This run uses the IHP SG13G2 PDK with a modified .lib file. The gates' delay, capacitance and power values were changed, so the results differ from those of the original IHP SG13G2. The other PDK files (.lef, .gds, wire RC) are unchanged.

File: src/rtl/seq_divider_pkg.sv
// Shared definitions for the sequential divider and the ALU control that drives it.
package seq_divider_pkg;

  localparam int DEFAULT_WIDTH = 32;

  // Quotient reported for a zero divisor.
  localparam logic [DEFAULT_WIDTH-1:0] DIV0_QUOTIENT = '1;

  localparam logic [3:0] ALU_OP_DIV = 4'b0011;

  typedef enum logic [1:0] {
    IDLE,
    RUN,
    FIX,
    DONE
  } div_state_t;

endpackage

File: src/rtl/seq_divider_div_step.sv
// One radix-2 restoring iteration: shift {rem, quo} left and subtract the divisor if it fits.
module div_step
  import seq_divider_pkg::*;
#(
  parameter int WIDTH = DEFAULT_WIDTH
) (
  input  logic [WIDTH-1:0] rem,
  input  logic [WIDTH-1:0] quo,
  input  logic [WIDTH-1:0] divisor,
  output logic [WIDTH-1:0] rem_next,
  output logic [WIDTH-1:0] quo_next
);

  logic [WIDTH:0] rem_sh;
  logic [WIDTH:0] trial;
  logic           fits;

  // rem < divisor always holds, so the shifted value minus the divisor fits in WIDTH+1 signed bits.
  assign rem_sh   = {rem, quo[WIDTH-1]};
  assign trial    = rem_sh - {1'b0, divisor};
  assign fits     = ~trial[WIDTH];
  assign rem_next = fits ? trial[WIDTH-1:0] : rem_sh[WIDTH-1:0];
  assign quo_next = {quo[WIDTH-2:0], fits};

endmodule

File: src/rtl/seq_divider.sv
// Multi-cycle restoring divider: quotient on Z_High, remainder on Z_Low.
module seq_divider
  import seq_divider_pkg::*;
#(
  parameter int WIDTH  = DEFAULT_WIDTH,
  parameter bit SIGNED = 1'b1
) (
  input  logic             clk,
  input  logic             clr_n,
  input  logic             start,
  input  logic [WIDTH-1:0] A,
  input  logic [WIDTH-1:0] B,
  output logic             busy,
  output logic             ready,
  output logic             div_by_zero,
  output logic [WIDTH-1:0] Z_High,
  output logic [WIDTH-1:0] Z_Low
);

  localparam int CNT_W = $clog2(WIDTH + 1);
  localparam logic [WIDTH-1:0] DIV0_Q = WIDTH'($signed(DIV0_QUOTIENT));

  div_state_t       state, next_state;
  logic [WIDTH-1:0] rem_q, quo_q, divisor_q;
  logic [WIDTH-1:0] rem_next, quo_next;
  logic [CNT_W-1:0] cnt_q;
  logic             sign_a_q, neg_quo_q, dz_q;

  logic             sign_a_in, sign_b_in, b_zero;
  logic [WIDTH-1:0] mag_a, mag_b;

  assign sign_a_in = SIGNED && A[WIDTH-1];
  assign sign_b_in = SIGNED && B[WIDTH-1];
  assign mag_a     = sign_a_in ? -A : A;
  assign mag_b     = sign_b_in ? -B : B;
  assign b_zero    = (B == '0);

  div_step #(.WIDTH(WIDTH)) u_step (
    .rem      (rem_q),
    .quo      (quo_q),
    .divisor  (divisor_q),
    .rem_next (rem_next),
    .quo_next (quo_next)
  );

  always_ff @(posedge clk or negedge clr_n) begin
    if (!clr_n) state <= IDLE;
    else        state <= next_state;
  end

  always_comb begin
    next_state = state;
    case (state)
      IDLE:    if (start) next_state = b_zero ? FIX : RUN;
      RUN:     if (cnt_q == CNT_W'(1)) next_state = FIX;
      FIX:     next_state = DONE;
      DONE:    next_state = IDLE;
      default: next_state = IDLE;
    endcase
  end

  // A zero divisor skips RUN, so quo_q carries the raw dividend straight to Z_Low.
  always_ff @(posedge clk or negedge clr_n) begin
    if (!clr_n) begin
      rem_q       <= '0;
      quo_q       <= '0;
      divisor_q   <= '0;
      cnt_q       <= '0;
      sign_a_q    <= 1'b0;
      neg_quo_q   <= 1'b0;
      dz_q        <= 1'b0;
      busy        <= 1'b0;
      ready       <= 1'b0;
      div_by_zero <= 1'b0;
      Z_High      <= '0;
      Z_Low       <= '0;
    end else begin
      case (state)
        IDLE: begin
          if (start) begin
            sign_a_q    <= sign_a_in;
            neg_quo_q   <= sign_a_in ^ sign_b_in;
            divisor_q   <= mag_b;
            rem_q       <= '0;
            quo_q       <= b_zero ? A : mag_a;
            cnt_q       <= CNT_W'(WIDTH);
            dz_q        <= b_zero;
            busy        <= 1'b1;
            div_by_zero <= 1'b0;
          end
        end
        RUN: begin
          rem_q <= rem_next;
          quo_q <= quo_next;
          cnt_q <= cnt_q - CNT_W'(1);
        end
        FIX: begin
          busy        <= 1'b0;
          ready       <= 1'b1;
          div_by_zero <= dz_q;
          if (dz_q) begin
            Z_High <= DIV0_Q;
            Z_Low  <= quo_q;
          end else begin
            Z_High <= neg_quo_q ? -quo_q : quo_q;
            Z_Low  <= sign_a_q ? -rem_q : rem_q;
          end
        end
        DONE: begin
          ready <= 1'b0;
        end
        default: begin
          ready <= 1'b0;
        end
      endcase
    end
  end

endmodule

File: config.mk
export PLATFORM = ihp-sg13g2
export DESIGN_NAME = seq_divider
export DESIGN_NICKNAME = d
export VERILOG_FILES = /design/src/rtl/seq_divider_pkg.sv /design/src/rtl/seq_divider_div_step.sv /design/src/rtl/seq_divider.sv
export SDC_FILE = /design/constraint.sdc
export NUM_CORES = 1
export LEC_CHECK = 0
export BUFFER_PORTS_ARGS = -buffer_cell sg13g2_buf_2
export CORE_MARGIN = 18
export CORE_UTILIZATION = 55
export CTS_CLUSTER_SIZE = 7
export DETAILED_ROUTE_END_ITERATION = 10
export LIB_FILES = /design/modified/sg13g2_stdcell_typ_1p20V_25C.lib
export PLACE_DENSITY = 0.8
export REMOVE_ABC_BUFFERS = 1
export SLEW_MARGIN = 20
export SYNTH_ARGS = -nofsm -noshare
export SYNTH_HDL_FRONTEND = slang
export SYNTH_SLANG_ARGS = --single-unit
File: constraint.sdc
create_clock -name clk -period 6.2 [get_ports clk]
set_input_delay 0 -clock clk [delete_from_list [all_inputs] [get_ports clk]]
set_output_delay 0 -clock clk [all_outputs]
set_load 0.02 [all_outputs]
File: ihp-sg13g2_excerpts/config.mk
# From ihp-sg13g2/config.mk (excerpt)
# The design's config.mk overrides what is set with ?=.
export DONT_USE_CELLS += \
sg13g2_lgcp_1 \
sg13g2_sighold \
sg13g2_slgcp_1 \
sg13g2_dfrbp_2
export MIN_ROUTING_LAYER    ?= Metal2
export MAX_ROUTING_LAYER    ?= Metal5
File: ihp-sg13g2_excerpts/tech.lef
# From ihp-sg13g2/lef/sg13g2_tech.lef (excerpt)
LAYER Metal1
  TYPE ROUTING ;
  DIRECTION HORIZONTAL ;
  PITCH 0.42 ;
  WIDTH 0.16 ;
END Metal1
LAYER Metal2
  TYPE ROUTING ;
  DIRECTION VERTICAL ;
  PITCH 0.48 ;
  WIDTH 0.20 ;
END Metal2
LAYER Metal3
  TYPE ROUTING ;
  DIRECTION HORIZONTAL ;
  PITCH 0.42 ;
  WIDTH 0.20 ;
END Metal3
LAYER Metal4
  TYPE ROUTING ;
  DIRECTION VERTICAL ;
  PITCH 0.48 ;
  WIDTH 0.20 ;
END Metal4
LAYER Metal5
  TYPE ROUTING ;
  DIRECTION HORIZONTAL ;
  PITCH 0.42 ;
  WIDTH 0.20 ;
END Metal5
# From ihp-sg13g2/lef/sg13g2_stdcell.lef (excerpt)
SITE CoreSite
  CLASS CORE ;
  SIZE 0.48 BY 3.78 ;
END CoreSite
File: ihp-sg13g2_excerpts/setRC.tcl
# From ihp-sg13g2/setRC.tcl (excerpt)
# kohm/um and pF/um, for estimates until the routed wires are extracted.
set_layer_rc -layer Metal2 -resistance 2.53519E-03 -capacitance 1.69121E-04
set_layer_rc -layer Metal3 -resistance 1.54329E-03 -capacitance 1.82832E-04
set_layer_rc -layer Metal4 -resistance 6.31424E-04 -capacitance 1.66454E-04
set_layer_rc -layer Metal5 -resistance 6.84051E-04 -capacitance 8.57431E-05
set_wire_rc -signal -resistance 2.07259E-03 -capacitance 1.73072E-04
set_wire_rc -clock -resistance 2.48603E-03 -capacitance 1.44812E-04
File: ihp-sg13g2_excerpts/modified/cells.lib
/* modified .lib (not the original values) */
/* Excerpt of the modified library that the flow read. Cells: for some kinds of gate, the type with
   the most total area after synthesis of the first run. Some cells of the worst setup path after
   synthesis of the first run are included. Some of that path's arcs have their delay table, with
   only the index points near the path's slews and loads. Where several tables fit an arc's edges,
   the slowest sets its delay; tables that set no delay on this path are left out. Further tables
   are examples, with their first few index points only. Everything else is left out. */
/* /design/modified/sg13g2_stdcell_typ_1p20V_25C.lib (modified) */
library (sg13g2_stdcell_typ_1p20V_25C) {
  delay_model : table_lookup;
  capacitive_load_unit (1,pf);
  leakage_power_unit : "1pW";
  time_unit : "1ns";
  voltage_unit : "1V";
  nom_voltage : 1.2;
  power_lut_template (POWER_7x7ds1) {
    variable_1 : input_transition_time;
    variable_2 : total_output_net_capacitance;
  }
  lu_table_template (TIMING_DELAY_7x7ds1) {
    variable_1 : input_net_transition;
    variable_2 : total_output_net_capacitance;
  }
  power_lut_template (passive_POWER_7x1ds1) {
    variable_1 : input_transition_time;
  }
  cell (sg13g2_a22oi_1) {
    area : 10.8486;
    cell_leakage_power : 187.468;
    pin (Y) {
      direction : "output";
      function : "!((A1*A2)+(B1*B2))";
      timing () {
        related_pin : "A1";
        timing_sense : negative_unate;
        timing_type : combinational;
        cell_rise (TIMING_DELAY_7x7ds1) {
          index_1 ("0.0186, 0.0966, 0.174");
          index_2 ("0.001, 0.0234, 0.039");
          values ( \
            "0.0497493, 0.170706, 0.253682", \
            "0.0754658, 0.201348, 0.284666", \
            "0.0907585, 0.226853, 0.310917" \
          );
        }
      }
    }
    pin (A1) {
      direction : "input";
      capacitance : 0.00344501;
      rise_capacitance : 0.00341943;
      fall_capacitance : 0.00347058;
    }
    pin (A2) {
      direction : "input";
      capacitance : 0.00343622;
      rise_capacitance : 0.00349324;
      fall_capacitance : 0.00337921;
    }
    pin (B1) {
      direction : "input";
      capacitance : 0.00337204;
      rise_capacitance : 0.00352431;
      fall_capacitance : 0.00321978;
    }
    pin (B2) {
      direction : "input";
      capacitance : 0.00334708;
      rise_capacitance : 0.00341746;
      fall_capacitance : 0.00327672;
    }
  }
  cell (sg13g2_and2_1) {
    area : 9.072;
    cell_leakage_power : 129.353;
    pin (X) {
      direction : "output";
      function : "(A*B)";
    }
    pin (A) {
      direction : "input";
      capacitance : 0.00312735;
      rise_capacitance : 0.00312958;
      fall_capacitance : 0.00312511;
    }
    pin (B) {
      direction : "input";
      capacitance : 0.00311943;
      rise_capacitance : 0.00318508;
      fall_capacitance : 0.00305377;
    }
  }
  cell (sg13g2_and4_1) {
    area : 14.5152;
    pin (X) {
      direction : "output";
      function : "(A*B*C*D)";
      timing () {
        related_pin : "C";
        timing_sense : positive_unate;
        timing_type : combinational;
        cell_rise (TIMING_DELAY_7x7ds1) {
          index_1 ("0.174, 0.3294, 0.6408");
          index_2 ("0.001, 0.0234, 0.039");
          values ( \
            "0.167005, 0.243192, 0.284197", \
            "0.197578, 0.276607, 0.31793", \
            "0.243177, 0.327158, 0.36912" \
          );
        }
      }
    }
    pin (A) {
      direction : "input";
      capacitance : 0.00291482;
      rise_capacitance : 0.00289837;
      fall_capacitance : 0.00293126;
    }
    pin (B) {
      direction : "input";
      capacitance : 0.00306982;
      rise_capacitance : 0.00311222;
      fall_capacitance : 0.00302741;
    }
    pin (C) {
      direction : "input";
      capacitance : 0.00306416;
      rise_capacitance : 0.00311801;
      fall_capacitance : 0.00301031;
    }
    pin (D) {
      direction : "input";
      capacitance : 0.00307395;
      rise_capacitance : 0.00313942;
      fall_capacitance : 0.00300848;
    }
  }
  cell (sg13g2_buf_1) {
    area : 7.2576;
    cell_leakage_power : 135.69;
    pin (X) {
      direction : "output";
      function : "A";
    }
    pin (A) {
      direction : "input";
      capacitance : 0.00233129;
      rise_capacitance : 0.00236151;
      fall_capacitance : 0.00230107;
    }
  }
  cell (sg13g2_buf_4) {
    area : 14.5152;
    pin (X) {
      direction : "output";
      function : "A";
      timing () {
        related_pin : "A";
        timing_sense : positive_unate;
        timing_type : combinational;
        cell_fall (TIMING_DELAY_7x7ds1) {
          index_1 ("0.0186, 0.0966");
          index_2 ("0.001, 0.0936");
          values ( \
            "0.0674402, 0.136778", \
            "0.107833, 0.178259" \
          );
        }
      }
    }
    pin (A) {
      direction : "input";
      capacitance : 0.00381321;
      rise_capacitance : 0.00397498;
      fall_capacitance : 0.00365146;
    }
  }
  cell (sg13g2_dfrbpq_1) {
    area : 48.9888;
    cell_leakage_power : 612.619;
    pin (Q) {
      direction : "output";
      function : "IQ";
      timing () {
        related_pin : "CLK";
        timing_sense : non_unate;
        timing_type : rising_edge;
        cell_fall (TIMING_DELAY_7x7ds1) {
          index_1 ("0.0186, 0.0966");
          index_2 ("0.001, 0.0234");
          values ( \
            "0.129599, 0.175659", \
            "0.161191, 0.207357" \
          );
        }
      }
    }
    pin (CLK) {
      direction : "input";
      capacitance : 0.00274198;
      rise_capacitance : 0.00293966;
      fall_capacitance : 0.00251136;
      internal_power () {
        rise_power (passive_POWER_7x1ds1) {
          index_1 ("0.0186, 0.0966");
          values ( \
            "0.0142504, 0.013752" \
          );
        }
      }
    }
    pin (D) {
      direction : "input";
      capacitance : 0.00140542;
      rise_capacitance : 0.00139543;
      fall_capacitance : 0.00141542;
    }
    pin (RESET_B) {
      direction : "input";
      capacitance : 0.00503579;
      rise_capacitance : 0.00504562;
      fall_capacitance : 0.0050276;
    }
    ff (IQ,IQN) {
      clear : "RESET_B'";
      clocked_on : "CLK";
      next_state : "D";
    }
  }
  cell (sg13g2_inv_1) {
    area : 5.4432;
    cell_leakage_power : 73.7137;
    pin (Y) {
      direction : "output";
      function : "!(A)";
      timing () {
        related_pin : "A";
        timing_sense : negative_unate;
        timing_type : combinational;
        cell_rise (TIMING_DELAY_7x7ds1) {
          index_1 ("0.0186, 0.0966, 0.174");
          index_2 ("0.001, 0.0234, 0.039");
          values ( \
            "0.027968, 0.11546, 0.174266", \
            "0.0541734, 0.173235, 0.234385", \
            "0.0672646, 0.219001, 0.287282" \
          );
        }
      }
    }
    pin (A) {
      direction : "input";
      capacitance : 0.00375636;
      rise_capacitance : 0.00382415;
      fall_capacitance : 0.00368858;
    }
  }
  cell (sg13g2_mux2_1) {
    area : 18.144;
    cell_leakage_power : 184.754;
    pin (X) {
      direction : "output";
      function : "(!S*A0)+(S*A1)";
      timing () {
        related_pin : "A0";
        timing_sense : positive_unate;
        timing_type : combinational;
        cell_rise (TIMING_DELAY_7x7ds1) {
          index_1 ("0.0186, 0.0966, 0.174");
          index_2 ("0.001, 0.0234");
          values ( \
            "0.101091, 0.191455", \
            "0.146533, 0.237323", \
            "0.177456, 0.269389" \
          );
        }
      }
    }
    pin (A0) {
      direction : "input";
      capacitance : 0.00280836;
      rise_capacitance : 0.00285124;
      fall_capacitance : 0.00276546;
    }
    pin (A1) {
      direction : "input";
      capacitance : 0.00291346;
      rise_capacitance : 0.00295617;
      fall_capacitance : 0.00287074;
    }
    pin (S) {
      direction : "input";
      capacitance : 0.00510081;
      rise_capacitance : 0.00514756;
      fall_capacitance : 0.00505407;
    }
  }
  cell (sg13g2_nand2_1) {
    area : 7.2576;
    cell_leakage_power : 76.3709;
    pin (Y) {
      direction : "output";
      function : "!(A*B)";
      timing () {
        related_pin : "B";
        timing_sense : negative_unate;
        timing_type : combinational;
        cell_fall (TIMING_DELAY_7x7ds1) {
          index_1 ("0.0186, 0.0966, 0.174");
          index_2 ("0.001, 0.0234, 0.039");
          values ( \
            "0.0476828, 0.174318, 0.260928", \
            "0.0811844, 0.224482, 0.312158", \
            "0.100601, 0.267048, 0.359043" \
          );
        }
      }
    }
    pin (A) {
      direction : "input";
      capacitance : 0.00435775;
      rise_capacitance : 0.00442074;
      fall_capacitance : 0.00429477;
    }
    pin (B) {
      direction : "input";
      capacitance : 0.00449696;
      rise_capacitance : 0.00467501;
      fall_capacitance : 0.0043189;
    }
  }
  cell (sg13g2_nor2_1) {
    area : 7.2576;
    cell_leakage_power : 76.2896;
    pin (Y) {
      direction : "output";
      function : "!(A+B)";
    }
    pin (A) {
      direction : "input";
      capacitance : 0.00377044;
      rise_capacitance : 0.0037351;
      fall_capacitance : 0.00380578;
    }
    pin (B) {
      direction : "input";
      capacitance : 0.00361963;
      rise_capacitance : 0.00371103;
      fall_capacitance : 0.00352822;
    }
  }
  cell (sg13g2_nor4_1) {
    area : 10.8864;
    pin (Y) {
      direction : "output";
      function : "!(A+B+C+D)";
      timing () {
        related_pin : "D";
        timing_sense : negative_unate;
        timing_type : combinational;
        cell_rise (TIMING_DELAY_7x7ds1) {
          index_1 ("0.0186, 0.0966");
          index_2 ("0.001, 0.0234");
          values ( \
            "0.0591644, 0.282768", \
            "0.0794645, 0.303913" \
          );
        }
      }
    }
    pin (A) {
      direction : "input";
      capacitance : 0.00370357;
      rise_capacitance : 0.00366098;
      fall_capacitance : 0.00374615;
    }
    pin (B) {
      direction : "input";
      capacitance : 0.00372372;
      rise_capacitance : 0.0037124;
      fall_capacitance : 0.00373503;
    }
    pin (C) {
      direction : "input";
      capacitance : 0.00368569;
      rise_capacitance : 0.00370285;
      fall_capacitance : 0.00366852;
    }
    pin (D) {
      direction : "input";
      capacitance : 0.00351241;
      rise_capacitance : 0.00362633;
      fall_capacitance : 0.00339851;
    }
  }
  cell (sg13g2_o21ai_1) {
    area : 9.072;
    cell_leakage_power : 97.5128;
    pin (Y) {
      direction : "output";
      function : "!((A1+A2)*B1)";
      timing () {
        related_pin : "A2";
        timing_sense : negative_unate;
        timing_type : combinational;
        cell_rise (TIMING_DELAY_7x7ds1) {
          index_1 ("0.0186, 0.0966");
          index_2 ("0.001, 0.0234");
          values ( \
            "0.0853863, 0.315891", \
            "0.12833, 0.367908" \
          );
        }
      }
      internal_power () {
        related_pin : "B1";
        rise_power (POWER_7x7ds1) {
          index_1 ("0.0186, 0.0966, 0.174");
          index_2 ("0.001, 0.0234, 0.039");
          values ( \
            "0.00189875, 0.00247455, 0.002466", \
            "0.0017268, 0.00220992, 0.00225361", \
            "0.00189305, 0.00204774, 0.00220062" \
          );
        }
      }
    }
    pin (A1) {
      direction : "input";
      capacitance : 0.00407958;
      rise_capacitance : 0.00419166;
      fall_capacitance : 0.00396749;
    }
    pin (A2) {
      direction : "input";
      capacitance : 0.00404213;
      rise_capacitance : 0.00426832;
      fall_capacitance : 0.00381593;
    }
    pin (B1) {
      direction : "input";
      capacitance : 0.00388365;
      rise_capacitance : 0.00399254;
      fall_capacitance : 0.00377476;
    }
  }
  cell (sg13g2_or2_1) {
    area : 9.072;
    cell_leakage_power : 96.5118;
    pin (X) {
      direction : "output";
      function : "(A+B)";
    }
    pin (A) {
      direction : "input";
      capacitance : 0.00350563;
      rise_capacitance : 0.00349221;
      fall_capacitance : 0.00351903;
    }
    pin (B) {
      direction : "input";
      capacitance : 0.00326191;
      rise_capacitance : 0.00333552;
      fall_capacitance : 0.00318828;
    }
  }
  cell (sg13g2_or3_1) {
    area : 12.7008;
    pin (X) {
      direction : "output";
      function : "(A+B+C)";
      timing () {
        related_pin : "B";
        timing_sense : positive_unate;
        timing_type : combinational;
        cell_fall (TIMING_DELAY_7x7ds1) {
          index_1 ("0.0966, 0.174, 0.3294");
          index_2 ("0.001, 0.0234");
          values ( \
            "0.189089, 0.280148", \
            "0.214374, 0.307347", \
            "0.253067, 0.350065" \
          );
        }
      }
    }
    pin (A) {
      direction : "input";
      capacitance : 0.00368381;
      rise_capacitance : 0.00369883;
      fall_capacitance : 0.0036688;
    }
    pin (B) {
      direction : "input";
      capacitance : 0.00358923;
      rise_capacitance : 0.00364142;
      fall_capacitance : 0.00353705;
    }
    pin (C) {
      direction : "input";
      capacitance : 0.00341237;
      rise_capacitance : 0.00354913;
      fall_capacitance : 0.00327563;
    }
  }
  cell (sg13g2_xnor2_1) {
    area : 14.5152;
    pin (Y) {
      direction : "output";
      function : "!(A^B)";
      timing () {
        related_pin : "B";
        timing_sense : positive_unate;
        timing_type : combinational;
        when : "A";
        cell_rise (TIMING_DELAY_7x7ds1) {
          index_1 ("0.0966, 0.174");
          index_2 ("0.001, 0.0234");
          values ( \
            "0.14548, 0.24456", \
            "0.176435, 0.276811" \
          );
        }
      }
    }
    pin (A) {
      direction : "input";
      capacitance : 0.0069148;
      rise_capacitance : 0.00695563;
      fall_capacitance : 0.00687398;
    }
    pin (B) {
      direction : "input";
      capacitance : 0.00625862;
      rise_capacitance : 0.00628482;
      fall_capacitance : 0.00623242;
    }
  }
  cell (sg13g2_xor2_1) {
    area : 14.5152;
    cell_leakage_power : 138.613;
    pin (X) {
      direction : "output";
      function : "(A^B)";
      internal_power () {
        related_pin : "B";
        rise_power (POWER_7x7ds1) {
          index_1 ("0.0186, 0.0966");
          index_2 ("0.001, 0.0234");
          values ( \
            "0.0101675, 0.00956842", \
            "0.00917041, 0.00909098" \
          );
        }
      }
    }
    pin (A) {
      direction : "input";
      capacitance : 0.00706668;
      rise_capacitance : 0.00715079;
      fall_capacitance : 0.00698256;
    }
    pin (B) {
      direction : "input";
      capacitance : 0.0063168;
      rise_capacitance : 0.00641663;
      fall_capacitance : 0.00621697;
    }
  }
}
# results with the modified .lib
* Yosys cells after proc, flatten, opt, wreduce, memory -nomap -nowiden
Index checks and enable logic that the tools add are counted.
** Storage, ports and cells
- Register bits after elaboration :: 174
- Output and inout port bits :: 67
- Word-level logic and storage cells :: 59
- Input port bits :: 67
** Operators by class
- Multiplexer cells :: 23
- Add/sub/neg operators :: 6
- Bitwise logic cells :: 2
- Reduce and logical (&&, ||, !) cells :: 9
- Equality and inequality tests :: 6
** Operators by type and width (count)
- 2-to-1 mux 32 bit :: 10
- negator 32 bit :: 4
- case mux 32 bit (2 select lines) :: 2
- subtractor 33 x 32 -> 33 bit :: 1
- zero test 32 bit :: 1
- case mux 6 bit (2 select lines) :: 1
- case mux 2 bit (4 select lines) :: 1
- AND reduction 2 bit :: 4
- == test 6 x 1 -> 1 bit (second input constant) :: 1
- 2-to-1 mux 2 bit :: 3
- 2-to-1 mux 6 bit :: 1
- case mux 1 bit (2 select lines) :: 3
- nonzero test 2 bit :: 3
- subtractor 6 x 1 -> 6 bit (second input constant) :: 1
- == test 2 bit (second input constant) :: 2
- != test 2 bit (second input constant) :: 2
- == test 2 x 1 -> 1 bit (second input constant) :: 1
- zero test 2 bit :: 1
- 2-to-1 mux 1 bit :: 2
- NOT 1 bit :: 1
- XOR 1 bit :: 1

* Logic depth before layout (Yosys ltp)
Gate-level depths: netlist of the first run.
- Word-level depth :: 5
- Gate-level depth with buffers :: 16
- Mapped depth without buffers :: 12

* Cells and area by module
Synthesis of the first run repeated with hierarchy kept, for this count alone.
** Second synthesis, totals
- Cells, all modules :: 2272
- Area total of the unflattened synthesis :: 29272.4 um^2
** Modules (own cells, without submodules)
- seq_divider :: times used 1, cells an instance 1387, sequential area each 8524.1 um^2, area an instance 20656.4 um^2
- div_step :: times used 1, cells an instance 885, sequential area each 0.0 um^2, area an instance 8616.0 um^2

* Worst setup path after synthesis of the first run
No wires, ideal clock.
- Path kind :: register to register
- From :: register rem_q[1]
- To :: register Z_Low[31]
- Data arrival time :: 2.767 ns
- Buffers on the path :: 1
- Stages on the path, launching flop included :: 14
- Library setup time :: 0.108 ns
- Clock period less this slack :: 2.875 ns
- Slack :: 3.325 ns
- Required time :: 6.092 ns
- Path through :: dfrbpq_1 -> buf_4 -> or4_1 -> or4_1 -> nor4_1 -> and4_1 -> nand4_1 -> or3_1 -> or3_1 -> or3_1 -> o21ai_1 -> xnor2_1 -> nand2_1 -> nand3_1
** Between the ends
- Cells in the longest elaborated chain, start to end :: 3
** Ends and longest elaborated chain
- start: declaration :: line seq_divider.sv:24 : logic [WIDTH-1:0] rem_q, quo_q, divisor_q;
- start signal: assignment :: line seq_divider.sv:93 : rem_q <= rem_next;
- negator 32 bit :: line seq_divider.sv:106 : Z_Low <= sign_a_q ? -rem_q : rem_q;
- 2-to-1 mux 32 bit :: line seq_divider.sv:106
- 2-to-1 mux 32 bit :: line seq_divider.sv:101 : if (dz_q) begin
- end signal: assignment :: line seq_divider.sv:103 : Z_Low <= quo_q;
- end signal: assignment :: line seq_divider.sv:106
- end: declaration :: line seq_divider.sv:17 : output logic [WIDTH-1:0] Z_Low
Every way passes these cells.
A chain may end at the register's enable or synchronous reset.

* Worst setup path after layout of the first run
- From :: register quo_q[31]
- To :: register rem_q[7]
** Between the ends
- Cells in the longest elaborated chain, start to end :: 3
** Ends and longest elaborated chain
- start: declaration :: line seq_divider.sv:24
- start signal: assignment :: line seq_divider.sv:85 : quo_q <= b_zero ? A : mag_a;
- start signal: assignment :: line seq_divider.sv:94 : quo_q <= quo_next;
- subtractor 33 x 32 -> 33 bit :: line seq_divider_div_step.sv:20 : assign trial = rem_sh - {1'b0, divisor};
- 2-to-1 mux 32 bit :: line seq_divider_div_step.sv:22 : assign rem_next = fits ? trial[WIDTH-1:0] : rem_sh[WIDTH-1:0];
- case mux 32 bit (2 select lines) :: line seq_divider.sv:78 : case (state)
Every way passes these cells.

* Cells and area after synthesis of the first run, for the excerpt's cell types
** Instances and area
- dfrbpq_1 :: count 174, total area 8524.1 um^2
- o21ai_1 :: count 179, total area 1623.9 um^2
- xor2_1 :: count 80, total area 1161.2 um^2
- nand2_1 :: count 159, total area 1154.0 um^2
- xnor2_1 :: count 72, total area 1045.1 um^2
- a22oi_1 :: count 90, total area 976.4 um^2
- buf_1 :: count 134, total area 972.5 um^2
- nor2_1 :: count 114, total area 827.4 um^2
- mux2_1 :: count 29, total area 526.2 um^2
- inv_1 :: count 86, total area 468.1 um^2
- and2_1 :: count 29, total area 263.1 um^2
- or2_1 :: count 24, total area 217.7 um^2
- nor4_1 :: count 16, total area 174.2 um^2
- or3_1 :: count 9, total area 114.3 um^2
- buf_4 :: count 5, total area 72.6 um^2
- and4_1 :: count 1, total area 14.5 um^2
- other types (16) :: count 315, total area 3177.0 um^2
- all cells :: count 1516, total area 21312.2 um^2

* Cell delays on the worst setup path before layout of the first run
No wires, ideal clock.
** Launch
- Path kind :: register to register
- Clock arrival at the launching flip-flop :: 0.0000 ns
** Arc by arc
- dfrbpq_1 :: arc CLK to Q, edge in and out rise to fall, input slew 0.0000 ns, load capacitance 0.0036 pF, cell delay 0.1275 ns, arrival at the output 0.1275 ns
- buf_4 :: arc A to X, edge in and out fall to fall, input slew 0.0186 ns, load capacitance 0.0367 pF, cell delay 0.0942 ns, arrival at the output 0.2217 ns
- or4_1 :: arc A to X, edge in and out fall to fall, input slew 0.0457 ns, load capacitance 0.0152 pF, cell delay 0.3029 ns, arrival at the output 0.5246 ns
- or4_1 :: arc B to X, edge in and out fall to fall, input slew 0.0978 ns, load capacitance 0.0100 pF, cell delay 0.2941 ns, arrival at the output 0.8187 ns
- nor4_1 :: arc D to Y, edge in and out fall to rise, input slew 0.0779 ns, load capacitance 0.0150 pF, cell delay 0.2142 ns, arrival at the output 1.0330 ns
- and4_1 :: arc C to X, edge in and out rise to rise, input slew 0.2562 ns, load capacitance 0.0148 pF, cell delay 0.2310 ns, arrival at the output 1.2640 ns
- nand4_1 :: arc C to Y, edge in and out rise to fall, input slew 0.0778 ns, load capacitance 0.0156 pF, cell delay 0.2952 ns, arrival at the output 1.5592 ns
- or3_1 :: arc B to X, edge in and out fall to fall, input slew 0.3008 ns, load capacitance 0.0114 pF, cell delay 0.2907 ns, arrival at the output 1.8499 ns
- or3_1 :: arc C to X, edge in and out fall to fall, input slew 0.0777 ns, load capacitance 0.0114 pF, cell delay 0.2049 ns, arrival at the output 2.0548 ns
- or3_1 :: arc C to X, edge in and out fall to fall, input slew 0.0726 ns, load capacitance 0.0081 pF, cell delay 0.1893 ns, arrival at the output 2.2440 ns
- o21ai_1 :: arc A2 to Y, edge in and out fall to rise, input slew 0.0610 ns, load capacitance 0.0063 pF, cell delay 0.1642 ns, arrival at the output 2.4083 ns
- xnor2_1 :: arc B to Y, edge in and out rise to rise, input slew 0.1548 ns, load capacitance 0.0047 pF, cell delay 0.1852 ns, arrival at the output 2.5934 ns
- nand2_1 :: arc B to Y, edge in and out rise to fall, input slew 0.1309 ns, load capacitance 0.0043 pF, cell delay 0.1124 ns, arrival at the output 2.7058 ns
- nand3_1 :: arc A to Y, edge in and out fall to rise, input slew 0.0772 ns, load capacitance 0.0014 pF, cell delay 0.0609 ns, arrival at the output 2.7667 ns
** End of the path
- Data arrival time :: 2.7667 ns
- Required time :: 6.0920 ns
- Slack :: 3.3253 ns

# results with the modified .lib
==> results.md, run 1 <==
* DR iter-0 viols at 706
* Hold Path Origin: B[31]
* Largest net degree at the start of global routing at 17
* Part of the power in combinational logic at 41.4%
* Reg area at 8520 um^2
* Top cells by area, synth: dfrbpq_1, o21ai_1, xor2_1
* CTS root buffer: buf_8
* Dpl hpwl at 33800 um
* Layout cell share with drive strength beyond 1 at 11.6%
* Worst min path class: in2reg
* Unrepaired setup endpoints after global routing: no
* Die W at 233 um
* Area leader, netlist: dfrbpq_1
* Overall Global Routing Usage at 10.6%
* Fin. Hold Viols at 0
* Worst path top cell family by delay: compound AO/OA/AOI/OAI gates
* Register area share after synthesis at 40.0%
* Clk_skew at 0.0294 ns
* Int Power at 5.78 mW
* Register share of total power at 40.0%
* Syn-to-layout area delta at 17.6%
* Crit path cell chain: nor2b_1 -> a21oi_1 -> o21ai_1 -> a221oi_1 -> a22oi_1 -> nand2b_1 -> a22oi_1 -> or3_1 -> nand3_1 -> a221oi_1 -> buf_1 -> buf_1 -> buf_1 -> mux2_1 -> nand2b_1
* Fin. max-slew vios at 0
* Setup slack, reg-to-reg at 2.15 ns
* Seq cells post-synth at 174
* Worst-Margin Slew at 0.557 ns
* Setup crit end kind: register
* Post-synthesis cell area at 21300 um^2
* Syn Inst Count at 1516
* Synth Area per Inst at 14.1 um^2
* Fin crit period at 4.05 ns
* CP max-delay cell: a221oi_1
* FMAX at 247 MHz
* Max-Cap Viols at 0
* Tapcell Cnt at 0
* IO Port Bufs at 133
* Power Dens Cells at 332 nW/um^2
* Final Non-Filler Cells at 1759
* CP dominant cell by count: buf_1
* Via/cell ratio at 6.34
* Clock power frac at 18.6%
* Global-route wire length before repair at 69900 um
* Worst Path Buf+Inv at 3
* Static leakage at 935 nW
* Critical path class: reg2reg
* Slew HR at 77.8%
* CTS Buf Count at 49
* IO Pins at 134
* # fillers at 1831
* Final TNS setup at 0 ns
* Depth of the CTS H-tree at 5
* Multi-input combinational cell area at 11200 um^2
* TritonCTS clock tree: done
* Commonest non-fill, non-tap cells in the layout: o21ai_1, dfrbpq_1, nand2_1, buf_2, buf_1
* Endpoints failing setup at 0
* Vias in the first global route at 11000
* Row cnt at 51
* GRT overflow at 0
* # DRC at 0
* Clk slew on worst S/H paths at 0.03 ns
* Status: complete, but fails checks
* Worst-Skew Late Latency at 0.43 ns
* Launch point of the worst reg-to-reg path: quo_q[31]
* Psw at 2.55 mW
* Arr. time, crit path at 4.35 ns
* Yosys warnings at 1
* Hold Crit Endpoint: dz_q
* CTS max path bufs at 3
* Die area at 54200 um^2
* Metal4 WL at 2200 um
* WP data required at 6.50 ns
* Largest stage delay on the critical path at 0.49 ns
* Startpoint class of the critical path: register
* Inserted Diodes at 0
* WL final at 44200 um
* Routed vias at 11200
* Max-fanout violation count at 1
* Switching share of power at 30.6%
* Post-DP Area at 22300 um^2
* Fin crit share at 65.3%
* Final hold slack at 0.0258 ns
* Metal2 Routed Length at 22900 um
* Post-route ant nets at 0
* Initial Utilization at 56.3%
* Hold depth at 4
* DR WL/cell at 25.1 um
* Nets at 1814
* CP max FO at 7
* Drt pass-1 iters at 5
* Unique cell type count in the Yosys netlist at 32
* RD Place Congestion at 0.534
* Most common cell after layout, fill and taps aside: o21ai_1
* FF-to-FF End: rem_q[7]
* Antenna violations before repair at 0
* Failing checks: max-fanout violations
* Die height at 233 um
* Total clock sinks at 174
* Core area at 37800 um^2
* Dpl cells at 1626
* Final Cell Area at 25100 um^2
* Metal3 wire length at 19000 um
* Synth top area share at 40.0%
* R2R depth at 15
* VDD IR max at 11.1 mV
## power groups by stage
stage / Sequential [mW] / Combinational, mW / Clock (mW)
6_report: 3.34 / 3.45 / 1.55
5_1_grt: 3.39 / 3.75 / 1.61
4_1_cts: 3.33 / 3.41 / 1.55
3_5_place_dp: 3.35 / 3.35 / 0
3_3_place_gp: 3.32 / 3.27 / 0
2_1_floorplan: 3.40 / 2.54 / 0
## worst register-to-register path, delay by kind of cell (launching register included)
family,cells,stage delay (ns)
AOI/OAI and AO/OA,6,1.81
and+or+nand+nor,5,0.81
buffers and inverters,3,0.77
muxes,1,0.28
DFF,1,0.25
## per-layer routing
| metal | global-route usage (%) | vias up | share of wire, % |
|---|---|---|---|
| Metal3 | 16.4 | 330 | 43 |
| Metal2 | 26.5 | 5136 | 52 |
| Metal4 | 0.861 | 2 | 5.0 |
| Metal1 | - | 5687 | - |
| Metal5 | 0 | - | 0.0045 |
## cells by family (layout without fill, tap and decap cells)
group	after synthesis	after routing	share of synthesized area, %
buffers and inverters	235	478	7.53
XOR/XNOR	152	152	10.4
AND/OR/NAND/NOR	575	575	23.6
multiplexers	29	29	2.47
AO/OA/AOI/OAI	351	351	16.1
flip-flops	174	174	40.0
## registers in the layout, indices dropped and copies added (netlist names), 2 cells and up
name,count
Z_High,32
rem_q,32
divisor_q,32
state,2
quo_q,32
Z_Low,32
cnt_q,6
## synthesized netlist by cell type
library cell / number
o21ai_1: 179
dfrbpq_1: 174
nand2_1: 159
buf_1: 134
nor2_1: 114
a22oi_1: 90
inv_1: 86
xor2_1: 80
xnor2_1: 72
a21oi_1: 62
nand2b_1: 61
nor3_1: 42
nor2b_1: 34
nand3_1: 33
and2_1: 29
mux2_1: 29
or2_1: 24
nor4_1: 16
nand4_1: 15
a21o_1: 14
nand3b_1: 14
or4_1: 11
buf_2: 10
or3_1: 9
a221oi_1: 6
and3_1: 5
buf_4: 5
nor4_2: 5
and4_1: 1
nand2b_2: 1
nor2b_2: 1
nor3_2: 1
## timing repair
item                                   CTS  global route
endpoints found under the hold margin   75             0
setup buffers                            0             0
resized for setup                        0             0
hold buffers                            70             0
## worst max-delay path by stage
stage / end / from / cells past startpoint
after global placement: rem_q[1] / quo_q[31] / 15
after CTS: rem_q[7] / quo_q[31] / 15
final: rem_q[7] / quo_q[31] / 15
after global routing: rem_q[7] / quo_q[31] / 15
after floorplan: Z_Low[29] / state[0] / 5
after detailed placement: rem_q[7] / quo_q[31] / 15
## stage by stage
step                setup slack [ns]  utilization, %  total power [mW]
finish                          2.15            66.3              8.34
global route                    1.80            66.3              8.75
CTS                             2.21            66.3              8.29
detailed placement              2.29            58.9              6.70
global placement                2.43            58.9              6.59
floorplan                       2.12               -              5.94
## area by class of cell
class | count | share of cell area, %
multi-input cells | 1107 | 44.6
repair buffers | 329 | 13.0
flip-flops and latches | 174 | 34.0
inverters | 86 | 1.87
clock buffers | 63 | 6.51
Note: power is estimated with default switching activity, not from simulation.
==> inputs of run 2 (changes only) <==
--- a/config.mk
+++ b/config.mk
@@ -5,13 +5,14 @@
 export SDC_FILE = /design/constraint.sdc
 export NUM_CORES = 1
 export LEC_CHECK = 0
+export ABC_AREA = 1
 export BUFFER_PORTS_ARGS = -buffer_cell sg13g2_buf_2
 export CORE_MARGIN = 18
-export CORE_UTILIZATION = 55
+export CORE_UTILIZATION = 54
 export CTS_CLUSTER_SIZE = 7
 export DETAILED_ROUTE_END_ITERATION = 10
 export LIB_FILES = /design/modified/sg13g2_stdcell_typ_1p20V_25C.lib
-export PLACE_DENSITY = 0.8
+export PLACE_DENSITY = 0.82
 export REMOVE_ABC_BUFFERS = 1
 export SLEW_MARGIN = 20
 export SYNTH_ARGS = -nofsm -noshare
==> constraint.sdc (replaced) <==
create_clock -name clk -period 3.45 [get_ports clk]
set_input_delay 0 -clock clk [delete_from_list [all_inputs] [get_ports clk]]
set_output_delay 0 -clock clk [all_outputs]
set_load 0.02 [all_outputs]
# results with the modified .lib
==> results.md, run 2 <==
* Status: complete, but fails checks (unchanged)
* Failing checks: max-fanout violations, negative setup slack (was max-fanout violations)
* Area leader, netlist: dfrbpq_1 (unchanged)
* Final hold slack at 0.0624 ns (was 0.0258 ns)
* Row cnt at 52 (was 51)
* Final worst slack at -0.104 ns (was 2.15 ns)
* Fin crit share at 103% (was 65.3%)
* Slew HR at 85.5% (was 77.8%)
* Largest net degree at the start of global routing at 17 (unchanged)
* Post-route ant nets at 0 (unchanged)
* Largest stage delay on the critical path at 0.20 ns (was 0.49 ns)
* GRT overflow at 0 (unchanged)
* Design Power at 13.1 mW (was 8.34 mW)
* Synth top area share at 40.2% (was 40.0%)
* Arr. time, crit path at 3.85 ns (was 4.35 ns)
* Via/cell ratio at 5.88 (was 6.34)
* TritonCTS clock tree: done (unchanged)
* Endpoints failing setup at 2 (was 0)
* Critical path class: reg2reg (unchanged)
* RD Place Congestion at 0.483 (was 0.534)
* CP max FO at 5 (was 7)
* CTS Buf Count at 49 (unchanged)
* Worst slack at placement at -0.182 ns (was 2.29 ns)
* Worst-Skew Late Latency at 0.42 ns (was 0.43 ns)
* Fin. Hold Viols at 0 (unchanged)
* Reg area at 8530 um^2 (was 8520 um^2)
* Startpoint class of the critical path: register (unchanged)
* Overall Global Routing Usage at 10.7% (was 10.6%)
* Simple-gate area share of the yosys netlist at 23.4% (was 23.6%)
* Tapcell Cnt at 0 (unchanged)
* WL final at 47200 um (was 44200 um)
* Top cells by area, synth: dfrbpq_1, nor2_1, xnor2_1 (was dfrbpq_1, o21ai_1, xor2_1)
* WP data required at 3.75 ns (was 6.50 ns)
* Global-route wire length before repair at 70400 um (was 69900 um)
* Core area at 38900 um^2 (was 37800 um^2)
* Fin. max-slew vios at 0 (unchanged)
* Seq cells post-synth at 174 (unchanged)
* FMAX at 281 MHz (was 247 MHz)
* Worst min path class: in2reg (unchanged)
* Most common cell after layout, fill and taps aside: nor2_1 (was o21ai_1)
* Most common library cells after synthesis: nor2_1, inv_1, dfrbpq_1 (was o21ai_1, dfrbpq_1, nand2_1)
* Multi-input combinational cell area at 10100 um^2 (was 11200 um^2)
* Most frequent cell after synthesis: nor2_1 (was o21ai_1)
* Register area share after synthesis at 40.2% (was 40.0%)
* Synth Area per Inst at 13.6 um^2 (was 14.1 um^2)
* # fillers at 1781 (was 1831)
* Mux cell area share after synthesis at 0% (was 2.47%)
* Max-fanout violation count at 1 (unchanged)
* IO Port Bufs at 133 (unchanged)
* Drt pass-1 iters at 5 (unchanged)
* Depth of the CTS H-tree at 5 (unchanged)
* CTS max path bufs at 3 (unchanged)
* Setup crit end kind: register (unchanged)
* Antenna violations before repair at 0 (unchanged)
* Fin crit period at 3.55 ns (was 4.05 ns)
* Final TNS setup at -0.105 ns (was 0 ns)
* DR iter-0 viols at 898 (was 706)
* Unique cell type count in the Yosys netlist at 33 (was 32)
* Part of the power in combinational logic at 37.3% (was 41.4%)
* Register share of total power at 41.2% (was 40.0%)
* Layout cell share with drive strength beyond 1 at 19.6% (was 11.6%)
* Syn-to-layout area delta at 23.8% (was 17.6%)
* Inserted Diodes at 0 (unchanged)
* VDD IR max at 18.2 mV (was 11.1 mV)
* Post-DP Area at 22300 um^2 (about the same)
* Syn Inst Count at 1556 (was 1516)
* Unrepaired setup endpoints after global routing: yes (was no)
* Main combinational cell family by area after synthesis: simple AND/OR/NAND/NOR gates (unchanged)
* Hold depth at 7 (was 4)
* Post-synthesis cell area at 21200 um^2 (was 21300 um^2)
* Top_reg_cell synth: dfrbpq_1 (unchanged)
* Int Power at 9.31 mW (was 5.78 mW)
* Power Dens Cells at 497 nW/um^2 (was 332 nW/um^2)
* Routed vias at 11500 (was 11200)
* Final Cell Area at 26300 um^2 (was 25100 um^2)
* Die area at 54900 um^2 (was 54200 um^2)
* Commonest non-fill, non-tap cells in the layout: nor2_1, inv_1, buf_1, dfrbpq_1, buf_2 (was o21ai_1, dfrbpq_1, nand2_1, buf_2, buf_1)
* R2R depth at 33 (was 15)
* Die W at 234 um (was 233 um)
* CP dominant cell by count: buf_1 (unchanged)
* Total clock sinks at 174 (unchanged)
* Vias in the first global route at 10900 (was 11000)
* Switching share of power at 28.6% (was 30.6%)
* Clock power frac at 21.5% (was 18.6%)
* Die height at 234 um (was 233 um)
* Psw at 3.74 mW (was 2.55 mW)
* Compound-Gate Fraction of Synth Area at 14.1% (was 16.1%)
* Static leakage at 983 nW (was 935 nW)
* IO Pins at 134 (unchanged)
* XOR/XNOR Fraction of Synth Area at 9.03% (was 10.4%)
* Worst-Margin Slew at 0.363 ns (was 0.557 ns)
* Nets at 2016 (was 1814)
* Clk_skew at 0.00820 ns (was 0.0294 ns)
* Dpl hpwl at 33900 um (was 33800 um)
* Initial Utilization at 54.6% (was 56.3%)
* DR WL/cell at 24.1 um (was 25.1 um)
* CTS root buffer: buf_8 (unchanged)
* Yosys warnings at 1 (unchanged)
* Clk slew on worst S/H paths at 0.03 ns (about the same)
* Max-Cap Viols at 0 (unchanged)
* CP max-delay cell: dfrbpq_1 (was a221oi_1)
* # DRC at 0 (unchanged)
[run 2: cell count changes in the layout (fill, tap and decap cells not counted), sizes merged, moves of 78 or more]
cell and change:
a21oi +91, buf +97, inv +196, nand2 -107, nor2 +239, o21ai -177
xor2 -78
[run 2: worst paths after layout]
check / end / slack (ns) / startpoint
max in group asynchronous: quo_q[28] / 2.18 / clr_n
min in group asynchronous: divisor_q[4] / 0.41 / clr_n
worst max-delay path: Z_High[17] / -0.10 / quo_q[3]
worst min register to register: sign_a_q / 0.26 / sign_a_q
worst max register to register: Z_High[17] / -0.10 / quo_q[3]
worst min-delay path: quo_q[3] / 0.06 / A[1]
[run 2: power groups by stage]
stage | sequential [mW] | clock [mW] | combinational, mW
floorplan | 5.42 | 0 | 3.10
global placement | 5.37 | 0 | 4.26
detailed placement | 5.39 | 0 | 4.40
CTS | 5.37 | 2.81 | 4.54
global route | 5.45 | 2.91 | 5.25
finish | 5.38 | 2.80 | 4.87
[run 2: per-layer routing]
layer   vias up  routed length (um)  track usage [%]
Metal1     5830                   -                -
Metal2     5169               24700             27.9
Metal3      530               18700             15.6
Metal4        4                3720            0.796
Metal5        -                  15                0
[run 2: cells by family after synthesis]
group | count (synthesis)
AOI/OAI and AO/OA | 288
and+or+nand+nor | 583
xor gates and xnor gates | 132
DFF | 174
buffers and inverters | 379
[run 2: final cells by class]
type,instances,area share [%]
Multi-Input combinational cell,1003,38.6
Clock buffer,63,6.21
Sequential cell,174,32.5
Timing Repair Buffer,439,16.5
Inverter,282,6.14
[run 2: critical path: cells and delay by family (launching register included)]
| kind | cells | cell delay (ns) |
|---|---|---|
| DFF | 1 | 0.20 |
| AOI/OAI and AO/OA | 1 | 0.11 |
| xor gates and xnor gates | 1 | 0.15 |
| and+or+nand+nor | 11 | 1.22 |
| buffers and inverters | 20 | 1.74 |
[run 2: what timing repair did]
item	CTS	global route
resized for setup	14	58
endpoints found under the setup margin	35	68
pin swaps	0	23
endpoints found under the hold margin	72	0
setup buffers	0	81
hold buffers	83	0
[run 2: stage by stage]
step           util, %  instances
4_1_cts           65.3       1881
5_1_grt           67.5       1961
3_5_place_dp      57.4       1735
3_3_place_gp      57.4       1735
6_report          67.5       1961
2_1_floorplan        -       1459
==> inputs of run 3 (changes only) <==
--- a/config.mk
+++ b/config.mk
@@ -5,7 +5,6 @@
 export SDC_FILE = /design/constraint.sdc
 export NUM_CORES = 1
 export LEC_CHECK = 0
-export ABC_AREA = 1
 export BUFFER_PORTS_ARGS = -buffer_cell sg13g2_buf_2
 export CORE_MARGIN = 18
 export CORE_UTILIZATION = 54
# results with the modified .lib
==> results.md, run 3 (synthesis gave the netlist of run 1 again) <==
* Status: complete, but fails checks (unchanged)
* Failing checks: max-fanout violations (was max-fanout violations, negative setup slack)
* Die area at 55100 um^2 (was 54900 um^2)
* Worst-Margin Slew at 0.519 ns (was 0.363 ns)
* Vias in the first global route at 10900 (about the same)
* Fin. Hold Viols at 0 (unchanged)
* WP data required at 3.75 ns (about the same)
* VDD IR max at 12.1 mV (was 18.2 mV)
* Via/cell ratio at 6.34 (was 5.88)
* Inserted Diodes at 0 (unchanged)
* Worst slack at placement at 0.345 ns (was -0.182 ns)
* Routed vias at 11200 (was 11500)
* Unrepaired setup endpoints after global routing: yes (unchanged)
* Static leakage at 992 nW (was 983 nW)
* Commonest non-fill, non-tap cells in the layout: o21ai_1, dfrbpq_1, nand2_1, buf_2, buf_1 (was nor2_1, inv_1, buf_1, dfrbpq_1, buf_2)
* Switching share of power at 30.6% (was 28.6%)
* IO Pins at 134 (unchanged)
* Max-Cap Viols at 0 (unchanged)
* Die height at 235 um (was 234 um)
* Final TNS setup at 0 ns (was -0.105 ns)
* Largest net degree at the start of global routing at 17 (unchanged)
* Int Power at 10.4 mW (was 9.31 mW)
* Slew HR at 79.3% (was 85.5%)
* Endpoints failing setup at 0 (was 2)
* Register share of total power at 40.0% (was 41.2%)
* DR WL/cell at 25.0 um (was 24.1 um)
* DR iter-0 viols at 847 (was 898)
* Startpoint class of the critical path: input pin (was register)
* Critical path class: in2reg (was reg2reg)
* Fin util at 64.6% (was 67.5%)
* Depth of the CTS H-tree at 5 (unchanged)
* Die W at 235 um (was 234 um)
* Part of the power in combinational logic at 41.5% (was 37.3%)
* Largest stage delay on the critical path at 0.42 ns (was 0.20 ns)
* Fin crit period at 3.27 ns (was 3.55 ns)
* GRT overflow at 0 (unchanged)
* Launch point of the worst reg-to-reg path: quo_q[2] (was quo_q[3])
* Syn-to-layout area delta at 18.1% (was 23.8%)
* RD Place Congestion at 0.543 (was 0.483)
* Layout cell share with drive strength beyond 1 at 11.7% (was 19.6%)
* Fin. max-slew vios at 0 (unchanged)
* Hold depth at 4 (was 7)
* Dpl hpwl at 34000 um (was 33900 um)
* Arr. time, crit path at 3.57 ns (was 3.85 ns)
* TritonCTS clock tree: done (unchanged)
* Total clock sinks at 174 (unchanged)
* Initial Utilization at 54.7% (was 54.6%)
* Fin crit share at 94.9% (was 103%)
* Worst min path class: in2reg (unchanged)
* Row cnt at 52 (unchanged)
* Setup slack, reg-to-reg at 0.26 ns (was -0.10 ns)
* Final hold slack at 0.105 ns (was 0.0624 ns)
* CTS root buffer: buf_8 (unchanged)
* Design Power at 15.0 mW (was 13.1 mW)
* Core area at 39000 um^2 (was 38900 um^2)
* Most common cell after layout, fill and taps aside: o21ai_1 (was nor2_1)
* CP max-delay cell: dlygate4sd3_1 (was dfrbpq_1)
* CTS Buf Count at 49 (unchanged)
* WL final at 44300 um (was 47200 um)
* Setup crit end kind: register (unchanged)
* CP max FO at 5 (unchanged)
* Clk_skew at 0.00798 ns (was 0.00820 ns)
* Final worst slack at 0.176 ns (was -0.104 ns)
* Psw at 4.59 mW (was 3.74 mW)
* Clk slew on worst S/H paths at 0.03 ns (about the same)
* CTS max path bufs at 3 (unchanged)
* # DRC at 0 (unchanged)
* Drt pass-1 iters at 5 (unchanged)
* Crit path cell chain: dlygate4sd3_1 -> buf_2 -> or4_1 -> nor4_1 -> nand4_1 -> nor4_2 -> nand4_1 -> buf_2 -> nor4_1 -> nand2b_1 -> nor3_1 -> nor2b_1 -> dlygate4sd3_1 -> a21oi_1 -> o21ai_1
* Clock power frac at 18.5% (was 21.5%)
* Max-fanout violation count at 1 (unchanged)
* Overall Global Routing Usage at 10.5% (was 10.7%)
* Global-route wire length before repair at 69700 um (was 70400 um)
* Tapcell Cnt at 0 (unchanged)
* Nets at 1827 (was 2016)
* Post-route ant nets at 0 (unchanged)
* Hold Crit Endpoint: divisor_q[22] (was quo_q[3])
* Power Dens Cells at 597 nW/um^2 (was 497 nW/um^2)
* Post-cts sizing count at 0 (was 14)
* Worst-Skew Late Latency at 0.41 ns (was 0.42 ns)
* IO Port Bufs at 133 (unchanged)
* Hold Path Origin: B[31] (was A[1])
* Antenna violations before repair at 0 (unchanged)
* FMAX at 305 MHz (was 281 MHz)
* R2R depth at 11 (was 33)
* FF-to-FF End: Z_High[31] (was Z_High[17])
-- run 3: cell types whose count changed in the layout (fill, tap and decap cells not counted), sizes merged, moves of 75 or more --
cell | before | now
inv | 282 | 86
nand2 | 52 | 159
buf | 419 | 337
xor2 | 2 | 80
nor2 | 353 | 114
nor2b | 110 | 35
o21ai | 2 | 179
a21oi | 153 | 62
-- run 3: per-stage QoR --
step / cell area, um^2 / instances
6_report: 25200 / 1772
5_1_grt: 25200 / 1772
4_1_cts: 25100 / 1768
3_5_place_dp: 22400 / 1637
3_3_place_gp: 22400 / 1637
2_1_floorplan: 20200 / 1367
-- run 3: power by group through the flow --
stage | registers (mW) | clock network, mW | logic [mW]
2_1_floorplan | 6.12 | 0 | 4.56
3_3_place_gp | 5.98 | 0 | 5.93
3_5_place_dp | 6.02 | 0 | 6.08
4_1_cts | 6.00 | 2.79 | 6.18
5_1_grt | 6.11 | 2.88 | 6.78
6_report | 6.01 | 2.78 | 6.25
-- run 3: routing by layer --
metal	share of wire (%)	wire (um)	up-vias	track usage [%]
Metal1	-	-	5728	-
Metal2	51	22500	5067	26.4
Metal3	43	19000	425	16.3
Metal4	6.2	2760	14	0.547
Metal5	0.14	61	-	0
-- run 3: area by class of cell --
type	count	area [um^2]
clock buffer	63	1630
fill	1934	13800
timing repair buffer	342	3350
inverter	86	468
multi-input combinational	1107	11200
sequential	174	8520
-- run 3: critical path: cells and delay by family --
family	cells	cell delay [ns]
AO/OA/AOI/OAI	2	0.18
AND/OR/NAND/NOR	9	2.31
buffers and inverters	4	1.08
-- run 3: worst max-delay path by stage --
| stage | startpoint | end | slack [ns] |
|---|---|---|---|
| after global placement | quo_q[2] | Z_High[30] | 0.43 |
| after floorplan | state[0] | Z_Low[29] | -0.63 |
| after CTS | B[1] | quo_q[3] | 0.21 |
| after detailed placement | quo_q[2] | Z_High[31] | 0.34 |
| final | A[0] | quo_q[31] | 0.18 |
| after global routing | A[0] | quo_q[31] | -0.03 |
-- run 3: what timing repair did --
item,in CTS,in global routing
setup buffers,0,4
endpoints found under the hold margin,72,0
hold buffers,68,0
endpoints found under the setup margin,0,2
